[config.mk]
export PLATFORM = asap7
export DESIGN_NAME = peripheral_bus_master
export DESIGN_NICKNAME = d
export VERILOG_FILES = /design/src/rtl/peripheral_bus_master_pkg.sv /design/src/rtl/peripheral_bus_timeout.sv /design/src/rtl/peripheral_bus_master.sv
export SDC_FILE = /design/constraint.sdc
export NUM_CORES = 1
export LEC_CHECK = 0
export BUFFER_PORTS_ARGS = -buffer_cell BUFx2_ASAP7_75t_R
export CORE_MARGIN = 1
export CORE_UTILIZATION = 50
export CORNER = TC
export DETAILED_ROUTE_END_ITERATION = 12
export PLACE_DENSITY = 0.83
export SYNTH_ARGS = -nofsm -noshare
export SYNTH_HDL_FRONTEND = slang
export SYNTH_SLANG_ARGS = --single-unit
[constraint.sdc]
# times in ps, capacitances in fF
create_clock -name clk -period 255 [get_ports clk]
set_clock_uncertainty 5 [all_clocks]
set_input_delay 25.5 -clock clk [delete_from_list [all_inputs] [get_ports clk]]
set_output_delay 25.5 -clock clk [all_outputs]
set_load 0.5 [all_outputs]
[src/rtl/peripheral_bus_master_pkg.sv]
// Shared definitions for the peripheral bus initiator: FSM encoding, bus widths
// and the value returned when no responder supplies read data.
package peripheral_bus_master_pkg;

  typedef enum logic [1:0] {
    IDLE   = 2'd0,
    ACCESS = 2'd1,
    RESP   = 2'd2
  } pb_state_e;

  localparam int          PB_ADDR_W        = 24;
  localparam int          PB_DATA_W        = 32;
  localparam int          PB_SEL_W         = 4;
  localparam logic [31:0] BUS_DEFAULT_READ = 32'hFFFF_FFFF;

  // Upper address byte selects the peripheral window.
  function automatic logic window_hit(input logic [31:0] adr, input logic [7:0] high);
    return adr[31:24] == high;
  endfunction

endpackage

[src/rtl/peripheral_bus_timeout.sv]
// Busy-stall counter for the peripheral bus initiator: clears on demand, counts
// enabled cycles, saturates, and flags when the stall limit is reached.
module peripheral_bus_timeout #(
  parameter int TIMEOUT_CYCLES = 256
) (
  input  logic clk,
  input  logic rst,
  input  logic clear,
  input  logic enable,
  output logic expired
);

  localparam int CNT_W = $clog2(TIMEOUT_CYCLES) + 1;

  logic [CNT_W-1:0] count_q;

  always_ff @(posedge clk or negedge rst) begin
    if (!rst) begin
      count_q <= '0;
    end else if (clear) begin
      count_q <= '0;
    end else if (enable && (count_q != '1)) begin
      count_q <= count_q + 1'b1;
    end
  end

  // Raised during the last permitted stall cycle so the FSM leaves ACCESS on
  // exactly the TIMEOUT_CYCLES-th busy cycle.
  assign expired = (count_q >= CNT_W'(TIMEOUT_CYCLES - 1));

endmodule

[src/rtl/peripheral_bus_master.sv]
// Wishbone classic slave to peripheral bus initiator; one access in flight.
// Optional busy-stall timeout and unclaimed-read error: PERIPHERAL_BUS_TIMEOUT_EN.
module peripheral_bus_master
  import peripheral_bus_master_pkg::*;
#(
  parameter logic [7:0] ADDRESS_HIGH   = 8'h13,
  parameter int         TIMEOUT_CYCLES = 256
) (
  input  logic                 clk,
  input  logic                 rst,
  input  logic                 wb_cyc_i,
  input  logic                 wb_stb_i,
  input  logic                 wb_we_i,
  input  logic [PB_SEL_W-1:0]  wb_sel_i,
  input  logic [31:0]          wb_adr_i,
  input  logic [PB_DATA_W-1:0] wb_dat_i,
  output logic                 wb_ack_o,
  output logic                 wb_err_o,
  output logic [PB_DATA_W-1:0] wb_dat_o,
  output logic                 peripheralBus_we,
  output logic                 peripheralBus_oe,
  input  logic                 peripheralBus_busy,
  output logic [PB_ADDR_W-1:0] peripheralBus_address,
  output logic [PB_SEL_W-1:0]  peripheralBus_byteSelect,
  output logic [PB_DATA_W-1:0] peripheralBus_dataWrite,
  input  logic [PB_DATA_W-1:0] peripheralBus_dataRead,
  input  logic                 requestOutput
);

  if (TIMEOUT_CYCLES < 1) begin : g_timeout_range
    $error("TIMEOUT_CYCLES must be at least 1");
  end

  pb_state_e             state_q, state_d;
  logic [PB_ADDR_W-1:0]  adr_q;
  logic [PB_SEL_W-1:0]   sel_q;
  logic [PB_DATA_W-1:0]  wdat_q;
  logic                  we_q;
  logic                  err_q;
  logic                  req_hit;
  logic                  in_access;
  logic                  timed_out;
  logic                  claim_err;

  function automatic logic [PB_DATA_W-1:0] resolve_read(input logic claimed,
                                                        input logic [PB_DATA_W-1:0] data);
    return claimed ? data : BUS_DEFAULT_READ;
  endfunction

  assign req_hit   = wb_cyc_i & wb_stb_i & window_hit(wb_adr_i, ADDRESS_HIGH);
  assign in_access = (state_q == ACCESS);

`ifdef PERIPHERAL_BUS_TIMEOUT_EN
  logic stall_expired;

  peripheral_bus_timeout #(
    .TIMEOUT_CYCLES(TIMEOUT_CYCLES)
  ) u_timeout (
    .clk    (clk),
    .rst    (rst),
    .clear  (!in_access),
    .enable (in_access & peripheralBus_busy),
    .expired(stall_expired)
  );

  assign timed_out = stall_expired & peripheralBus_busy;
  assign claim_err = ~we_q & ~requestOutput;
`else
  assign timed_out = 1'b0;
  assign claim_err = 1'b0;
`endif

  always_ff @(posedge clk or negedge rst) begin
    if (!rst) begin
      state_q <= IDLE;
    end else begin
      state_q <= state_d;
    end
  end

  always_comb begin
    state_d = state_q;
    case (state_q)
      IDLE: begin
        if (req_hit) state_d = ACCESS;
      end
      ACCESS: begin
        // A dropped cycle abandons the access silently.
        if (!wb_cyc_i)               state_d = IDLE;
        else if (!peripheralBus_busy) state_d = RESP;
        else if (timed_out)           state_d = RESP;
      end
      RESP:    state_d = IDLE;
      default: state_d = IDLE;
    endcase
  end

  // Request capture and response data.
  always_ff @(posedge clk or negedge rst) begin
    if (!rst) begin
      adr_q    <= '0;
      sel_q    <= '0;
      wdat_q   <= '0;
      we_q     <= 1'b0;
      err_q    <= 1'b0;
      wb_dat_o <= '0;
    end else begin
      if ((state_q == IDLE) && req_hit) begin
        adr_q  <= wb_adr_i[PB_ADDR_W-1:0];
        sel_q  <= wb_sel_i;
        wdat_q <= wb_dat_i;
        we_q   <= wb_we_i;
      end
      if (in_access && wb_cyc_i) begin
        if (!peripheralBus_busy) begin
          err_q <= claim_err;
          if (!we_q) wb_dat_o <= resolve_read(requestOutput, peripheralBus_dataRead);
        end else if (timed_out) begin
          err_q    <= 1'b1;
          wb_dat_o <= BUS_DEFAULT_READ;
        end
      end
    end
  end

  assign peripheralBus_we         = in_access & we_q;
  assign peripheralBus_oe         = in_access & ~we_q;
  assign peripheralBus_address    = adr_q;
  assign peripheralBus_byteSelect = sel_q;
  assign peripheralBus_dataWrite  = wdat_q;
  assign wb_ack_o                 = (state_q == RESP) & ~err_q;
  assign wb_err_o                 = (state_q == RESP) & err_q;

endmodule

[asap7_excerpts/config.mk]
# From asap7/config.mk (excerpt)
# A value set with ?= is a default, which the design's own settings replace.
export DONT_USE_CELLS          = *x1p*_ASAP7* *xp*_ASAP7*
export DONT_USE_CELLS          += SDF* ICG*
export MIN_ROUTING_LAYER       ?= M2
export MIN_CLK_ROUTING_LAYER   ?= M4
export MAX_ROUTING_LAYER       ?= M7
[asap7_excerpts/tech.lef]
# From asap7/lef/asap7_tech_1x_201209.lef (excerpt)
LAYER M2
  TYPE ROUTING ;
  DIRECTION HORIZONTAL ;
  WIDTH 0.018 ;
  PITCH 0.045 0.036 ;
END M2
LAYER M3
  TYPE ROUTING ;
  DIRECTION VERTICAL ;
  PITCH 0.036 ;
  WIDTH 0.018 ;
END M3
LAYER M4
  TYPE ROUTING ;
  DIRECTION HORIZONTAL ;
  PITCH 0.048 ;
  WIDTH 0.024 ;
END M4
LAYER M5
  TYPE ROUTING ;
  DIRECTION VERTICAL ;
  PITCH 0.048 ;
  WIDTH 0.024 ;
END M5
LAYER M6
  TYPE ROUTING ;
  DIRECTION HORIZONTAL ;
  PITCH 0.064 ;
  WIDTH 0.032 ;
END M6
LAYER M7
  TYPE ROUTING ;
  DIRECTION VERTICAL ;
  PITCH 0.064 ;
  WIDTH 0.032 ;
  TYPE ROUTING ;
  DIRECTION VERTICAL ;
END M7
# From asap7/lef/asap7sc7p5t_28_R_1x_220121a.lef (excerpt)
SITE asap7sc7p5t
  CLASS CORE ;
  SIZE 0.054 BY 0.270 ;
END asap7sc7p5t
[asap7_excerpts/setRC.tcl]
# From asap7/setRC.tcl (excerpt)
# kohm/um and fF/um, for estimates until the routed wires are extracted.
set_layer_rc -layer M2 -resistance 4.62311E-02 -capacitance 1.84542E-01
set_layer_rc -layer M3 -resistance 3.63251E-02 -capacitance 1.53955E-01
set_layer_rc -layer M4 -resistance 2.03083E-02 -capacitance 1.89434E-01
set_layer_rc -layer M5 -resistance 1.93005E-02 -capacitance 1.71593E-01
set_layer_rc -layer M6 -resistance 1.18619E-02 -capacitance 1.76146E-01
set_layer_rc -layer M7 -resistance 1.25311E-02 -capacitance 1.47030E-01
set_wire_rc -signal -resistance 3.23151E-02 -capacitance 1.73323E-01
set_wire_rc -clock -resistance 5.13971E-02 -capacitance 1.44549E-01
[asap7_excerpts/cells.lib]
/* An excerpt, not the whole library; the values are those that the flow read. It holds, for a
   selection of cell families, the type with the most total area after synthesis of run 1. Some
   cells of the worst setup path after layout of run 1 are included. Some of that path's arcs have
   their delay table, with only the index points near the path's slews and loads. All files have the
   units and conditions of the first. Everything else is left out. */
/* asap7/lib/NLDM/asap7sc7p5t_INVBUF_RVT_TT_nldm_220122.lib.gz */
library (asap7sc7p5t_INVBUF_RVT_TT_nldm_211120) {
  delay_model : table_lookup;
  capacitive_load_unit (1,ff);
  leakage_power_unit : "1pW";
  time_unit : "1ps";
  voltage_unit : "1V";
  nom_temperature : 25;
  nom_voltage : 0.7;
  operating_conditions (PVT_0P7V_25C) {
    process : 1;
    temperature : 25;
    voltage : 0.7;
  }
  lu_table_template (delay_template_7x7_x1) {
    variable_1 : input_net_transition;
    variable_2 : total_output_net_capacitance;
  }
  cell (INVx1_ASAP7_75t_R) {
    area : 0.04374;
    leakage_power () {
      value : 51.1588;
    }
    pin (Y) {
      direction : output;
      function : "!A";
    }
    pin (A) {
      direction : input;
      capacitance : 0.619928;
    }
  }
  cell (INVx2_ASAP7_75t_R) {
    area : 0.05832;
    pin (Y) {
      direction : output;
      function : "!A";
      timing () {
        related_pin : "A";
        timing_sense : negative_unate;
        timing_type : combinational;
        cell_fall (delay_template_7x7_x1) {
          index_1 ("10, 20, 40");
          index_2 ("1.44, 2.88, 5.76");
          values ( \
            "7.30973, 9.83937, 14.5092", \
            "9.59509, 12.9774, 18.1067", \
            "12.5998, 17.2747, 24.2315" \
          );
        }
      }
    }
    pin (A) {
      direction : input;
      capacitance : 1.19281;
    }
  }
}
/* asap7/lib/NLDM/asap7sc7p5t_OA_RVT_TT_nldm_211120.lib.gz */
library (asap7sc7p5t_OA_RVT_TT_nldm_211120) {
  lu_table_template (delay_template_7x7_x1) {
    variable_1 : input_net_transition;
    variable_2 : total_output_net_capacitance;
  }
  cell (OA21x2_ASAP7_75t_R) {
    area : 0.10206;
    leakage_power () {
      value : 177.822;
    }
    pin (Y) {
      direction : output;
      function : "(A1 * B) + (A2 * B)";
      timing () {
        related_pin : "A2";
        timing_sense : positive_unate;
        timing_type : combinational;
        cell_rise (delay_template_7x7_x1) {
          index_1 ("10, 20");
          index_2 ("1.44, 2.88");
          values ( \
            "21.9589, 25.6327", \
            "25.0815, 28.7889" \
          );
        }
      }
    }
    pin (A1) {
      direction : input;
      capacitance : 0.554684;
    }
    pin (A2) {
      direction : input;
      capacitance : 0.584891;
    }
    pin (B) {
      direction : input;
      capacitance : 0.572654;
    }
  }
}
/* asap7/lib/NLDM/asap7sc7p5t_SEQ_RVT_TT_nldm_220123.lib */
library (asap7sc7p5t_SEQ_RVT_TT_nldm_220123) {
  lu_table_template (delay_template_7x7) {
    variable_1 : input_net_transition;
    variable_2 : total_output_net_capacitance;
  }
  cell (DFFASRHQNx1_ASAP7_75t_R) {
    area : 0.37908;
    leakage_power () {
      value : 288.555;
    }
    pin (QN) {
      direction : output;
      function : "IQN";
      timing () {
        related_pin : "CLK";
        timing_sense : non_unate;
        timing_type : rising_edge;
        cell_rise (delay_template_7x7) {
          index_1 ("20, 40");
          index_2 ("1.44, 2.88");
          values ( \
            "61.5683, 70.0939", \
            "67.1315, 75.668" \
          );
        }
      }
    }
    pin (CLK) {
      direction : input;
      capacitance : 0.462899;
    }
    pin (D) {
      direction : input;
      capacitance : 0.561679;
    }
    pin (RESETN) {
      direction : input;
      capacitance : 0.73979;
    }
    pin (SETN) {
      direction : input;
      capacitance : 1.07945;
    }
    ff (IQN,IQNN) {
      clear : "!SETN";
      clocked_on : "CLK";
      next_state : "!D";
      preset : "!RESETN";
    }
  }
}
/* asap7/lib/NLDM/asap7sc7p5t_SIMPLE_RVT_TT_nldm_211120.lib.gz */
library (asap7sc7p5t_SIMPLE_RVT_TT_nldm_211120) {
  lu_table_template (delay_template_7x7_x1) {
    variable_1 : input_net_transition;
    variable_2 : total_output_net_capacitance;
  }
  cell (OR3x1_ASAP7_75t_R) {
    area : 0.08748;
    leakage_power () {
      value : 98.7865;
    }
    pin (Y) {
      direction : output;
      function : "(A) + (B) + (C)";
    }
    pin (A) {
      direction : input;
      capacitance : 0.591509;
    }
    pin (B) {
      direction : input;
      capacitance : 0.553062;
    }
    pin (C) {
      direction : input;
      capacitance : 0.553348;
    }
  }
  cell (OR5x2_ASAP7_75t_R) {
    area : 0.13122;
    pin (Y) {
      direction : output;
      function : "(A) + (B) + (C) + (D) + (E)";
      timing () {
        related_pin : "B";
        timing_sense : positive_unate;
        timing_type : combinational;
        cell_fall (delay_template_7x7_x1) {
          index_1 ("10, 20");
          index_2 ("2.88, 5.76, 11.52");
          values ( \
            "56.835, 64.9469, 77.9017", \
            "58.9622, 67.0992, 80.049" \
          );
        }
      }
    }
    pin (A) {
      direction : input;
      capacitance : 0.517105;
    }
    pin (B) {
      direction : input;
      capacitance : 0.469478;
    }
    pin (C) {
      direction : input;
      capacitance : 0.467634;
    }
    pin (D) {
      direction : input;
      capacitance : 0.469152;
    }
    pin (E) {
      direction : input;
      capacitance : 0.506193;
    }
  }
}
# After elaboration in Yosys (flattened, before gate mapping)
# Cells that the tools add are included.
[word_totals]
regBits = 96
input_bits = 107
out_inout_bits = 96
wordCells = 35
[op_classes]
eq_ne = 5
muxes = 8
n_bitwise = 9
reduce_logical = 6
[op_table]
columns = ["op", "n"]
rows = [
  ["two-way mux 32 bit", 3],
  ["== test 8 x 5 -> 1 bit (second input constant)", 1],
  ["bitwise AND 1 bit", 6],
  ["two-way mux 2 bit", 3],
  ["one-hot mux 2 bit (2 select lines)", 1],
  ["AND reduction 2 bit", 2],
  ["!= test 3 bit (second input constant)", 1],
  ["inverter 1 bit", 3],
  ["AND reduction 3 bit", 1],
  ["== test 2 x 1 -> 1 bit (second input constant)", 1],
  ["== test 2 bit (second input constant)", 1],
  ["logical AND 1 bit", 2],
  ["logical NOT 2 bit", 1],
  ["!= test 2 bit (second input constant)", 1],
  ["two-way mux 1 bit", 1],
]

# Longest topological paths before layout
# Gate-level depths: netlist of run 1.
[logic_depth]
ltp_word = 4
ltp_mapped = 6
depth_no_buf = 4

# Least setup slack after synthesis of run 1
# Ideal clock, no wire load.
[synth_path]
kind = "register to register"
start = "reg state_q[1]"
end = "reg adr_q[0], in the netlist peripheralBus_address[0]"
t_arrival_ps = 221.6
slack_ps = 9.7
path_stages_with_launch = 7
path_buffers = 2
period_less_slack_ps = 245.3
path_cell_list = "DFFASRHQNx1 -> NAND2x1 -> OR5x1 -> BUFx6f -> NOR2x2 -> BUFx6f -> OA21x2"
[synth_via]
elab_chain_cells = 2
[synth_rtl]
columns = ["item", "line_no", "text"]
rows = [
  ["start: declaration", "peripheral_bus_master.sv:34", "pb_state_e state_q, state_d;"],
  ["start signal: assignment", "peripheral_bus_master.sv:77", "state_q <= state_d;"],
  ["logical NOT 2 bit", "peripheral_bus_master.sv:108", "if ((state_q == IDLE) && req_hit) begin"],
  ["logical AND 1 bit", "peripheral_bus_master.sv:108", ""],
  ["end signal: assignment", "peripheral_bus_master.sv:109", "adr_q <= wb_adr_i[PB_ADDR_W-1:0];"],
  ["end: declaration", "peripheral_bus_master.sv:35", "logic [PB_ADDR_W-1:0] adr_q;"],
]
# No other way between the ends.
# A chain may end at the register's enable or synchronous reset.

# Worst setup path in the final report of run 1
[layout_path]
start = "reg state_q[0]"
end = "reg adr_q[5], in the netlist peripheralBus_address[5]"
# Same word-level chain as after synthesis.

# Use of the excerpt's cells after synthesis of run 1
[synth_cell_usage]
columns = ["cell_type", "n", "total_area_um2"]
rows = [
  ["DFFASRHQNx1", 95, 36.013],
  ["OA21x2", 93, 9.492],
  ["OR3x1", 93, 8.136],
  ["INVx1", 99, 4.330],
  ["types not in the excerpt (12)", 47, 4.330],
  ["all cells", 427, 62.300],
]

# Worst setup path after layout of run 1, arc by arc
# Loads are pin plus wire capacitance. Wire resistance can move a delay away from a plain table lookup.
[layout_launch]
kind = "register to register"
launch_clock_arrival_ps = 63.4
[layout_path_arcs]
columns = ["cell_type", "arc", "edges", "input_wire_delay_ps", "input_slew_ps", "load_cap_fF", "arc_delay_ps"]
rows = [
  ["DFFASRHQNx1", "CLK -> QN", "rise -> rise", 0.0, 27.6, 2.83, 71.7],
  ["INVx2", "A -> Y", "rise -> fall", 0.4, 39.4, 1.98, 14.2],
  ["OR5x2", "B -> Y", "fall -> fall", 0.2, 16.1, 8.33, 71.8],
  ["NOR2x2", "A -> Y", "fall -> rise", 0.5, 46.8, 6.79, 30.4],
  ["BUFx6f", "A -> Y", "rise -> rise", 0.4, 45.6, 6.50, 28.0],
  ["OA21x2", "A2 -> Y", "rise -> rise", 2.0, 16.8, 0.99, 22.9],
]
[layout_path_end]
t_arrival_ps = 305.9
required_ps = 296.3
slack_ps = -9.5

==> metrics list, run 1 <==
- For the pin with the worst max-slew slack, the measured transition is 145 ps.
- The run finished, with violations left.
- Crit path required time: 296 ps
- Total number of clock tree sinks: 95
* Yosys top cell area share: 57.8%
* Clk network pwr share: 37.6%
- Effective utilization at floorplan: 50.6%
* Avg Synthesized Cell Area: 0.146 um^2
* Ys Warns: 1
* Total number of cells along the worst setup path: 5
- After clock tree synthesis, the clock-pin slew on the worst setup and hold paths is 28 ps.
* Maximum level of the CTS H-tree: 3
- Sw Ratio: 30.9%
- For the worst-skew pair, the clock arrives at the later sink with an insertion delay of 63 ps.
* Number of iterations in the first detailed-routing pass: 3
* Floorplan die width: 13.2 um
- Cell type group with the largest total delay on the critical path: simple AND/OR/NAND/NOR gates
- Worst hold path type: in2async
- Floorplan die height: 13.2 um
* Pins Over Slew Limit: 0
- Residual DRC count: 0
- In this run the remaining antenna-violating nets after routing total 0.
- Synthesis produced 427 cells.
* Slowest cell on the critical path: OR5x2_ASAP7_75t_R
- Startpoint of the lowest-slack register-to-register path: state_q[0]
- Hpwl dp: 1130 um
- The design draws 0.665 mW.
- TritonCTS clock tree: done
- Post-layout minimum cycle time: 265 ps
- The tool flagged a number of max-cap violations equal to 0.
- PwrDens: 7170 nW/um^2
- Final hold violations: 0
* Syn-to-layout area delta: 48.9%
- In this run, the number of DRC markers left after iteration 0 of detailed routing was 97.
- Placeable core region: 123 um^2
* Summed negative setup slack over all endpoints: -449 ps
* Critical Path Sink: peripheralBus_address[5]
* Critical path data arrival time: 306 ps
- For this design the total switching power over the nets is 0.205 mW.
- The share of total power dissipated in combinational logic is 20.3%.
- Row generation in the floorplan step produced 41 rows.
* Total of fill cells in the finished design: 559
- The critical path starts at state_q[0].
* Post-route worst setup slack: -9.54 ps
* Peak ir drop on the vdd network: 5200 uV
- Once placement finished, the instance area stood at 82.4 um^2.
* Internal portion of total power: 0.460 mW
- 0 antenna diodes ended up in the layout.
- For this design the top-level I/O count stands at 203.
- The netlist uses 16 different library cells.
* Reg2reg setup slack: -10 ps
* Longest individual stage delay on the worst path: 72 ps
- Of the available clock period, the critical path in the final layout requires 104%.
- Normalized max-slew margin: 54.5%
- Via density per instance: 6.22
- GR Overflow Total: 0
- The via count of the first global-routing pass was 5287.
- Routed Wire Length: 1680 um
- Maximum buffer depth of the clock tree: 2
- Failing checks: negative setup slack
* Clock buffer count from CTS: 9
* Length in cells of the worst reg-to-reg path: 5
- Static Leak: 79.3 nW
* Seq/Total Area, Yosys: 57.8%
- Final Wtd Congestion: 0.576
- In the global route stage, overall resource usage came out at 11.4%.
- Die Outline Area: 173 um^2
- Summing over every cut layer, the via total after detailed routing is 5688.
- Global-route wire length before repair: 2580 um
- Root buffer cell: BUFx4_ASAP7_75t_R
- Of all nets on the critical path, the largest fanout is 8.
- For this run, the post-layout net count is 934.
* Part of the total power dissipated in sequential elements: 42.0%
* Setup repair after global routing missed its margin: true
- Entering global routing, the biggest net connects 43 pins.
- Crit path cell chain: INVx2, OR5x2, NOR2x2, BUFx6f, OA21x2
- Cells with a size suffix above 1 make up 53.0% of the layout.
- Total of endpoints with negative setup slack in the final report: 62
- Port buffering added 201 buffers.
- Area leader, netlist: DFFASRHQNx1_ASAP7_75t_R
- Seq cells post-synth: 95
- The critical path is of the reg2reg type.
- Wirelength per Cell: 1.84 um
- Summed area of non-filler cells in the final layout: 92.8 um^2
- For this run, the top clock speed supported by timing is 3780 MHz.
* Worst setup EP type: register
- Count of buffering cells on the critical path with inverters included: 2
- Sorting the synthesized cells by area gives the leading types as DFFASRHQNx1_ASAP7_75t_R, OA21x2_ASAP7_75t_R, OR3x1_ASAP7_75t_R, INVx1_ASAP7_75t_R, BUFx2_ASAP7_75t_R.
- Type of element launching the critical path: register
* Synth Cell Area: 62.3 um^2
* Worst reg2reg endpoint: peripheralBus_address[5]
[power groups by stage]
stage                     Combinational [mW]  Clock (mW)  Sequential, mW
after floorplan                       0.0462           0           0.288
after global placement                 0.105           0           0.288
after detailed placement               0.106           0           0.288
after CTS                              0.132       0.252           0.280
after global routing                   0.142       0.266           0.280
final                                  0.135       0.250           0.280
[flip-flops by register name, indices dropped and copies added (netlist names)]
register / cells
peripheralBus_dataWrite: 32
wb_dat_o: 32
peripheralBus_address: 24
peripheralBus_byteSelect: 4
state_q: 2
we_q: 1
[how the worst min path moves through the flow]
stage / start / endpoint / slack (ps)
floorplan: rst / peripheralBus_address[0] / -0.7
global placement: rst / wb_dat_o[30] / 37
global route: rst / wb_dat_o[16] / 0.6
finish: rst / wb_dat_o[21] / 4
detailed placement: rst / wb_dat_o[25] / 38
CTS: peripheralBus_dataRead[16] / wb_dat_o[16] / 0.1
[layout by cell type (no fill, tap or decap), types with 3 or more instances in the layout]
master / netlist / layout
AND3x1_ASAP7_75t_R: 5 / 5
BUFx10_ASAP7_75t_R: 0 / 3
BUFx2_ASAP7_75t_R: 16 / 302
BUFx3_ASAP7_75t_R: 7 / 9
BUFx4_ASAP7_75t_R: 0 / 9
BUFx4f_ASAP7_75t_R: 0 / 3
BUFx6f_ASAP7_75t_R: 7 / 12
DFFASRHQNx1_ASAP7_75t_R: 95 / 95
INVx1_ASAP7_75t_R: 99 / 98
OA21x2_ASAP7_75t_R: 93 / 93
OR3x1_ASAP7_75t_R: 93 / 93
TIEHIx1_ASAP7_75t_R: 1 / 95
[cell usage after synthesis]
cell type,count
AND2x2_ASAP7_75t_R,2
AND3x1_ASAP7_75t_R,5
BUFx2_ASAP7_75t_R,16
BUFx3_ASAP7_75t_R,7
BUFx6f_ASAP7_75t_R,7
DFFASRHQNx1_ASAP7_75t_R,95
INVx1_ASAP7_75t_R,99
NAND2x1_ASAP7_75t_R,2
NOR2x2_ASAP7_75t_R,1
OA21x2_ASAP7_75t_R,93
OR2x2_ASAP7_75t_R,2
OR3x1_ASAP7_75t_R,93
OR4x1_ASAP7_75t_R,1
OR5x1_ASAP7_75t_R,2
TIEHIx1_ASAP7_75t_R,1
TIELOx1_ASAP7_75t_R,1
[metrics by stage]
stage / std cells / util (%) / hold WS [ps] / worst slack (ps)
after global routing: 914 / 75.3 / 0.645 / -13.7
after detailed placement: 788 / 66.9 / 38.3 / 0.486
after floorplan: 521 / - / -0.663 / 9.66
final: 914 / 75.3 / 3.59 / -9.54
after global placement: 788 / 66.9 / 36.6 / 3.84
after CTS: 904 / 74.3 / 0.143 / 1.07
[kinds of logic after synthesis]
group / share of synthesized area [%]
buffers and inverters: 11.4
AND/OR/NAND/NOR: 15.4
flip-flops: 57.8
AO/OA/AOI/OAI: 15.2
other: 0.140
[per-layer routing]
layer  track usage, %  routed length [um]  vias to the layer above
M1                  -                   -                     2057
M2               24.7                 536                     2936
M3               21.4                 770                      586
M4               5.27                 259                      109
M5               5.70                 111                        0
M6                  0                   0                        0
M7                  0                   0                        -
[layout make-up]
class	instances	area [um^2]	share of cell area [%]
tie	96	4.20	4.53
timing repair buffer	324	24.9	26.8
multi-input combinational	202	19.2	20.7
inverter	99	4.34	4.68
clock inverter	2	0.146	0.157
sequential	95	36.0	38.8
clock buffer	14	1.55	1.67
tap	82	2.39	2.58
[worst min-delay path, delay by kind of cell]
kind	cells	cell delay (ps)
buffers and inverters	4	77
[timing repair]
item                       CTS  global route
hold buffers                99             1
gates cloned                 0             8
setup endpoints to repair   29            60
hold endpoints to repair   126             1
setup buffers                1             1
gates resized for setup      1            21
pin swaps                    0             7
Note: power is estimated with default switching activity, not from simulation.
==> inputs of run 2 (changes only) <==
--- a/config.mk
+++ b/config.mk
@@ -11,6 +11,7 @@
 export CORNER = TC
 export DETAILED_ROUTE_END_ITERATION = 12
 export PLACE_DENSITY = 0.83
+export SETUP_SLACK_MARGIN = 20.0
 export SYNTH_ARGS = -nofsm -noshare
 export SYNTH_HDL_FRONTEND = slang
 export SYNTH_SLANG_ARGS = --single-unit
==> metrics list, run 2 (same netlist as run 1, synthesis figures left out) <==
- Result of the run: finished with violations
- Failing checks: negative setup slack
- Detailed routing placed a total of 772 um of wire on M3.
- Top layer reached by signal wires: M5
- The filler cells instantiated in the layout total 510.
- Worst setup EP type: register
- After routing the design area is 93.7 um^2.
- Number of antenna repair diodes: 0
* Setup repair after global routing missed its margin: true
* Critical path fanouts, max: 10
- The critical path is of the reg2reg type.
- Die Outline Area: 173 um^2
- In this run the number of H-tree levels came out at 3.
- Clock edge transition at the registers on the reported setup and hold paths: 27 ps
- M2 Routed Length: 508 um
- The initial utilization of the core area, before any placement, comes to 50.6%.
- Entering global routing, the biggest net connects 62 pins.
- After legalization and detailed placement, the total HPWL measured 1100 um.
* Least-Margin Pin Slew: 167 ps
* Final Wtd Congestion: 0.559
- In this run the horizontal extent of the chip is 13.2 um.
- The placed instances occupy a cell area of 82.2 um^2.
* Residual DRC count: 0
* Area of the multi-input gates: 19.3 um^2
- Fraction of the core area covered by cells at the end of the flow: 76.1%
* Normalized max-slew margin: 47.8%
- The final layout contains 936 nets.
- Sum of M4 wire segment lengths after detailed routing: 239 um
- Number of violations reported at the end of detailed-routing iteration 0: 104
- Buffers placed on the I/O ports in this run total 201.
* IO Pins: 203
- The setup check on the worst reg-to-reg path leaves a slack of -10 ps.
* GR Overflow Total: 0
* Post-layout minimum cycle time: 265 ps
* Final hold violations: 0
- The floorplan has 41 rows.
- Leading cell type in the layout, fill and taps excluded: BUFx2_ASAP7_75t_R
- TritonCTS built the clock tree.
* Root buffer cell: BUFx4_ASAP7_75t_R
* Fmax achieved: 3770 MHz
* Overall global routing resource usage: 11.0%
* Routed Wire Length: 1640 um
- Critical path data arrival time: 308 ps
* Worst-case setup slack after placement: 6.16 ps
- In the layout the commonest cells are BUFx2_ASAP7_75t_R, INVx1_ASAP7_75t_R, DFFASRHQNx1_ASAP7_75t_R, TIEHIx1_ASAP7_75t_R.
* Number of iterations in the first detailed-routing pass: 4
- Post-Route Hold Slack: 6.99 ps
- The via count of the first global-routing pass is 5317.
* Sequential Area: 36.0 um^2
* Total number of clock tree sinks: 95
- Floorplan die height: 13.2 um
* Placeable core region: 123 um^2
- After detailed routing, the average wire length per cell comes to 1.79 um.
* Crit path required time: 298 ps
* Static Leak: 82.2 nW
- Setup slack on the critical path of the routed design comes to -10.1 ps.
- Total of endpoints with negative setup slack in the final report: 46
* Worst hold path type: in2async
- The worst setup path is launched from a register.
- Syn-to-layout area delta: 50.4%
- The routed layout has 5630 vias.
- The first global-routing pass estimated 2510 um of wire.
- Number of max-cap violations: 0
- Clock buffer count from CTS: 9
- For this design the ratio of total power to cell area is 7270 nW/um^2.
* Summed negative setup slack over all endpoints: -168 ps
- Via density per instance: 6.15
* Worst skew pair latency: 63 ps
* Pins Over Slew Limit: 0
- Counting along the longest clock path gives a buffer depth of 2.
* Final period util: 104%
* Peak ir drop on the vdd network: 4630 uV
- Once detail routing completed, the nets flagged for antenna violations numbered 0.
* Fraction of layout cells with a size suffix above 1: 53.2%
run 2: final timing paths:
kind                         startpoint                    endpoint  cells past startpoint
setup / recovery             state_q[1]   peripheralBus_address[21]                      6
hold / removal                      rst                 wb_dat_o[1]                      5
setup reg to reg             state_q[1]   peripheralBus_address[21]                      6
hold reg to reg            wb_dat_o[11]                wb_dat_o[11]                      2
max in group asynchronous           rst  peripheralBus_dataWrite[5]                      5
min in group clk            wb_adr_i[3]    peripheralBus_address[3]                      4
run 2: per-layer routing:
metal  GRT usage, %  up-vias
M1                -     2060
M2             24.2     2878
M3             20.4      572
M4             4.43      120
M5             5.98        0
M6                0        0
M7                0        -
run 2: per-stage QoR:
step,std cells,power (mW)
after global routing,916,0.707
after detailed placement,787,0.393
after floorplan,521,0.334
final,916,0.681
after CTS,905,0.683
after global placement,787,0.392
run 2: worst max-delay path: stages, from the launching register on:
cell,delay [ps]
DFFASRHQNx1_ASAP7_75t_R,66
NAND2x1_ASAP7_75t_R,11
OR5x1_ASAP7_75t_R,55
BUFx3_ASAP7_75t_R,26
NOR2x2_ASAP7_75t_R,17
BUFx2_ASAP7_75t_R,38
OA21x2_ASAP7_75t_R,29
run 2: report_power, final:
group / switching [mW] / total [mW] / internal, mW
combinational: 0.0600 / 0.134 / 0.0736
clock: 0.136 / 0.268 / 0.132
sequential: 0.00502 / 0.280 / 0.275
total: 0.201 / 0.681 / 0.480
run 2: area by class of cell:
cell class | count | share of cell area [%]
Tap cell | 82 | 2.55
Multi-Input combinational cell | 201 | 20.6
Clock inverter | 1 | 0.0934
Sequential cell | 95 | 38.4
Inverter | 99 | 4.64
Tie cell | 96 | 4.48
Clock buffer | 15 | 1.95
Timing Repair Buffer | 327 | 27.2
run 2: repair_timing:
item / 4_1_cts / 5_1_grt
hold endpoints to repair: 154 / 0
cloned: 0 / 6
hold buffers: 101 / 0
pin swaps: 0 / 27
gates resized for setup: 7 / 21
endpoints found under the setup margin: 96 / 96
setup buffers: 1 / 5
==> inputs of run 3 (changes only) <==
--- a/config.mk
+++ b/config.mk
@@ -11,6 +11,8 @@
 export CORNER = TC
 export DETAILED_ROUTE_END_ITERATION = 12
 export PLACE_DENSITY = 0.83
+export RECOVER_POWER = 50
+export REMOVE_ABC_BUFFERS = 1
 export SETUP_SLACK_MARGIN = 20.0
 export SYNTH_ARGS = -nofsm -noshare
 export SYNTH_HDL_FRONTEND = slang
==> constraint.sdc (replaced) <==
# times in ps, capacitances in fF
create_clock -name clk -period 255 [get_ports clk]
set_clock_uncertainty 5 [all_clocks]
set_input_delay 25.5 -clock clk [delete_from_list [all_inputs] [get_ports clk]]
set_output_delay 25.5 -clock clk [all_outputs]
set_load 1 [all_outputs]
==> metrics list, run 3 (same netlist as run 1, synthesis figures left out) <==
* Result of the run: finished with violations
- Failing checks: negative setup slack
- After floorplanning, the core was divided into 41 placement rows.
* Post-route worst setup slack: -3.18 ps
- Pins Over Slew Limit: 0
- Walking the worst path, the cells encountered are INVx2, OR5x1, BUFx10, OR3x1, OA21x2.
- Peak ir drop on the vdd network: 4560 uV
- Number of post-CTS setup repair buffers: 0
- Critical path fanouts, max: 36
- Port buffering added 201 buffers.
- The congestion estimate from routability-driven global placement came to 0.552.
* Number of antenna repair diodes: 0
- Power consumption: 0.658 mW
- For this block, the initial DRC count from the detailed router was 134.
- Relative to the synthesized area, the layout overhead comes to 47.1%.
* Placeable core region: 123 um^2
- For this run, the total global-route usage over all layers was measured as 11.5%.
- Via density per instance: 6.22
- STA classifies the critical path startpoint as a register.
* Maximum buffer depth of the clock tree: 2
- Critical path data arrival time: 312 ps
- Summed over all nets, the switching power comes to 0.201 mW.
* GR Overflow Total: 0
* Routed Wire Length: 1650 um
* Total of endpoints with negative setup slack in the final report: 12
- Effective utilization at floorplan: 50.6%
- The setup path with the least slack is of type reg2reg.
- Hpwl dp: 1130 um
- Floorplan die width: 13.2 um
* PwrDens: 7180 nW/um^2
- Internal portion of total power: 0.457 mW
- Wirelength per Cell: 1.82 um
* Final hold violations: 0
- From bottom edge to top edge, the die measures 13.2 um.
- Worst setup EP type: register
- Derived from the worst setup path, the maximum achievable clock frequency is 3870 MHz.
* Die Outline Area: 173 um^2
- Number of max-cap violations: 0
- The worst pin sits at a relative slew slack of 48.7%.
- TritonCTS created 9 clock buffers.
* Clk network pwr share: 36.7%
* Number of global-route vias before repair: 5431
* Final period util: 101%
- Worst skew pair latency: 63 ps
- The largest single stage delay on the critical path is 69 ps.
- For this run, the share of the core covered by cells in the final layout is 74.4%.
- Clock edge transition at the registers on the reported setup and hold paths: 26 ps
* Number of iterations in the first detailed-routing pass: 4
- For this design the top-level I/O count stands at 203.
* Combinational cell fraction of total power: 20.8%
* Fraction of layout cells with a size suffix above 1: 52.5%
- Maximum level of the CTS H-tree: 3
- The min-delay analysis places its worst path in the category in2reg.
- Net switching is 30.6% of the power.
- CTS placed an instance of BUFx4_ASAP7_75t_R at the clock tree root.
- Setup repair after global routing could not meet its margin everywhere.
- Pin count of the biggest net entering global routing: 43
- Count of buffering cells on the critical path with inverters included: 2
- In this run, flip-flops and latches consume 42.5% of the power.
- On the critical path the largest part of the delay comes from simple AND/OR/NAND/NOR gates.
- Leading cell type in the layout, fill and taps excluded: BUFx2_ASAP7_75t_R
* Total number of clock tree sinks: 95
* Count of vias placed by the detailed router: 5631
* Least-Margin Pin Slew: 164 ps
- Summed negative setup slack over all endpoints: -10.7 ps
- Post-detailed-route count of antenna-violating nets: 0
- Global-route wire length before repair: 2620 um
- STA puts the critical path data required time at 309 ps.
- Most frequent cells in the layout: BUFx2_ASAP7_75t_R, INVx1_ASAP7_75t_R, DFFASRHQNx1_ASAP7_75t_R, TIEHIx1_ASAP7_75t_R
- Before CTS, the worst setup slack after placement is 1.71 ps.
- Post-layout minimum cycle time: 258 ps
* Fin nets: 926
- TritonCTS clock tree: done
* Slowest cell on the critical path: DFFASRHQNx1_ASAP7_75t_R
- Residual DRC count: 0
- Static Leak: 77.1 nW
[run 3: changes by cell type in the layout (fill, tap and decap cells not counted), sizes merged]
| cell | previous run | this run |
|---|---|---|
| INV | 100 | 99 |
| BUF | 342 | 333 |
[run 3: worst register-to-register path, stage delays in order (launching register included)]
cell,delay [ps]
DFFASRHQNx1_ASAP7_75t_R,69
INVx2_ASAP7_75t_R,15
OR5x1_ASAP7_75t_R,56
BUFx10_ASAP7_75t_R,40
OR3x1_ASAP7_75t_R,49
OA21x2_ASAP7_75t_R,19
[run 3: through the flow]
stage               cell area (um^2)  hold slack (ps)  cells
floorplan                       63.6           -0.663    491
global placement                82.5             41.9    789
detailed placement              82.5             42.1    789
CTS                             91.6            0.150    905
global route                    91.6             8.23    906
finish                          91.6             11.8    906
[run 3: power groups by stage]
stage | clock, mW | sequential, mW | combinational (mW)
6_report | 0.241 | 0.280 | 0.137
5_1_grt | 0.256 | 0.280 | 0.144
4_1_cts | 0.244 | 0.280 | 0.136
3_5_place_dp | 0 | 0.288 | 0.110
3_3_place_gp | 0 | 0.288 | 0.109
2_1_floorplan | 0 | 0.288 | 0.0470
[run 3: final cells by class]
type                    count  area, um^2
fillers                   565        31.5
flip-flops and latches     95        36.0
multi-input cells         201        19.1
tie cells                  96        4.20
repair buffers            317        24.0
clock buffers              16        1.63
inverters                  99        4.36
well taps                  82        2.39
[run 3: per-layer routing]
layer / wire [um] / global-route usage [%] / part of all wire (%) / vias up
M1: - / - / - / 2040
M2: 533 / 25.4 / 32 / 2919
M3: 775 / 22.6 / 47 / 574
M4: 254 / 4.52 / 15 / 98
M5: 87 / 4.73 / 5.3 / 0
M6: 0 / 0 / 0 / 0
M7: 0 / 0 / 0 / -
[run 3: worst paths after layout]
path                                          endpoint  depth (start not counted)  slack, ps          from
setup reg to reg            peripheralBus_dataWrite[9]                          5         -3    state_q[0]
min in group asynchronous  peripheralBus_dataWrite[21]                          4         27           rst
hold reg to reg                           wb_dat_o[12]                          2         66  wb_dat_o[12]
hold / removal             peripheralBus_dataWrite[12]                          4         12  wb_dat_i[12]
setup / recovery            peripheralBus_dataWrite[9]                          5         -3    state_q[0]
max in group asynchronous  peripheralBus_dataWrite[29]                          4        166           rst
[run 3: timing repair]
item / in CTS / in global routing
gates resized for setup: 10 / 2
gates cloned: 1 / 0
endpoints found under the setup margin: 96 / 97
hold buffers: 99 / 1
hold endpoints to repair: 131 / 1
pin swaps: 0 / 3
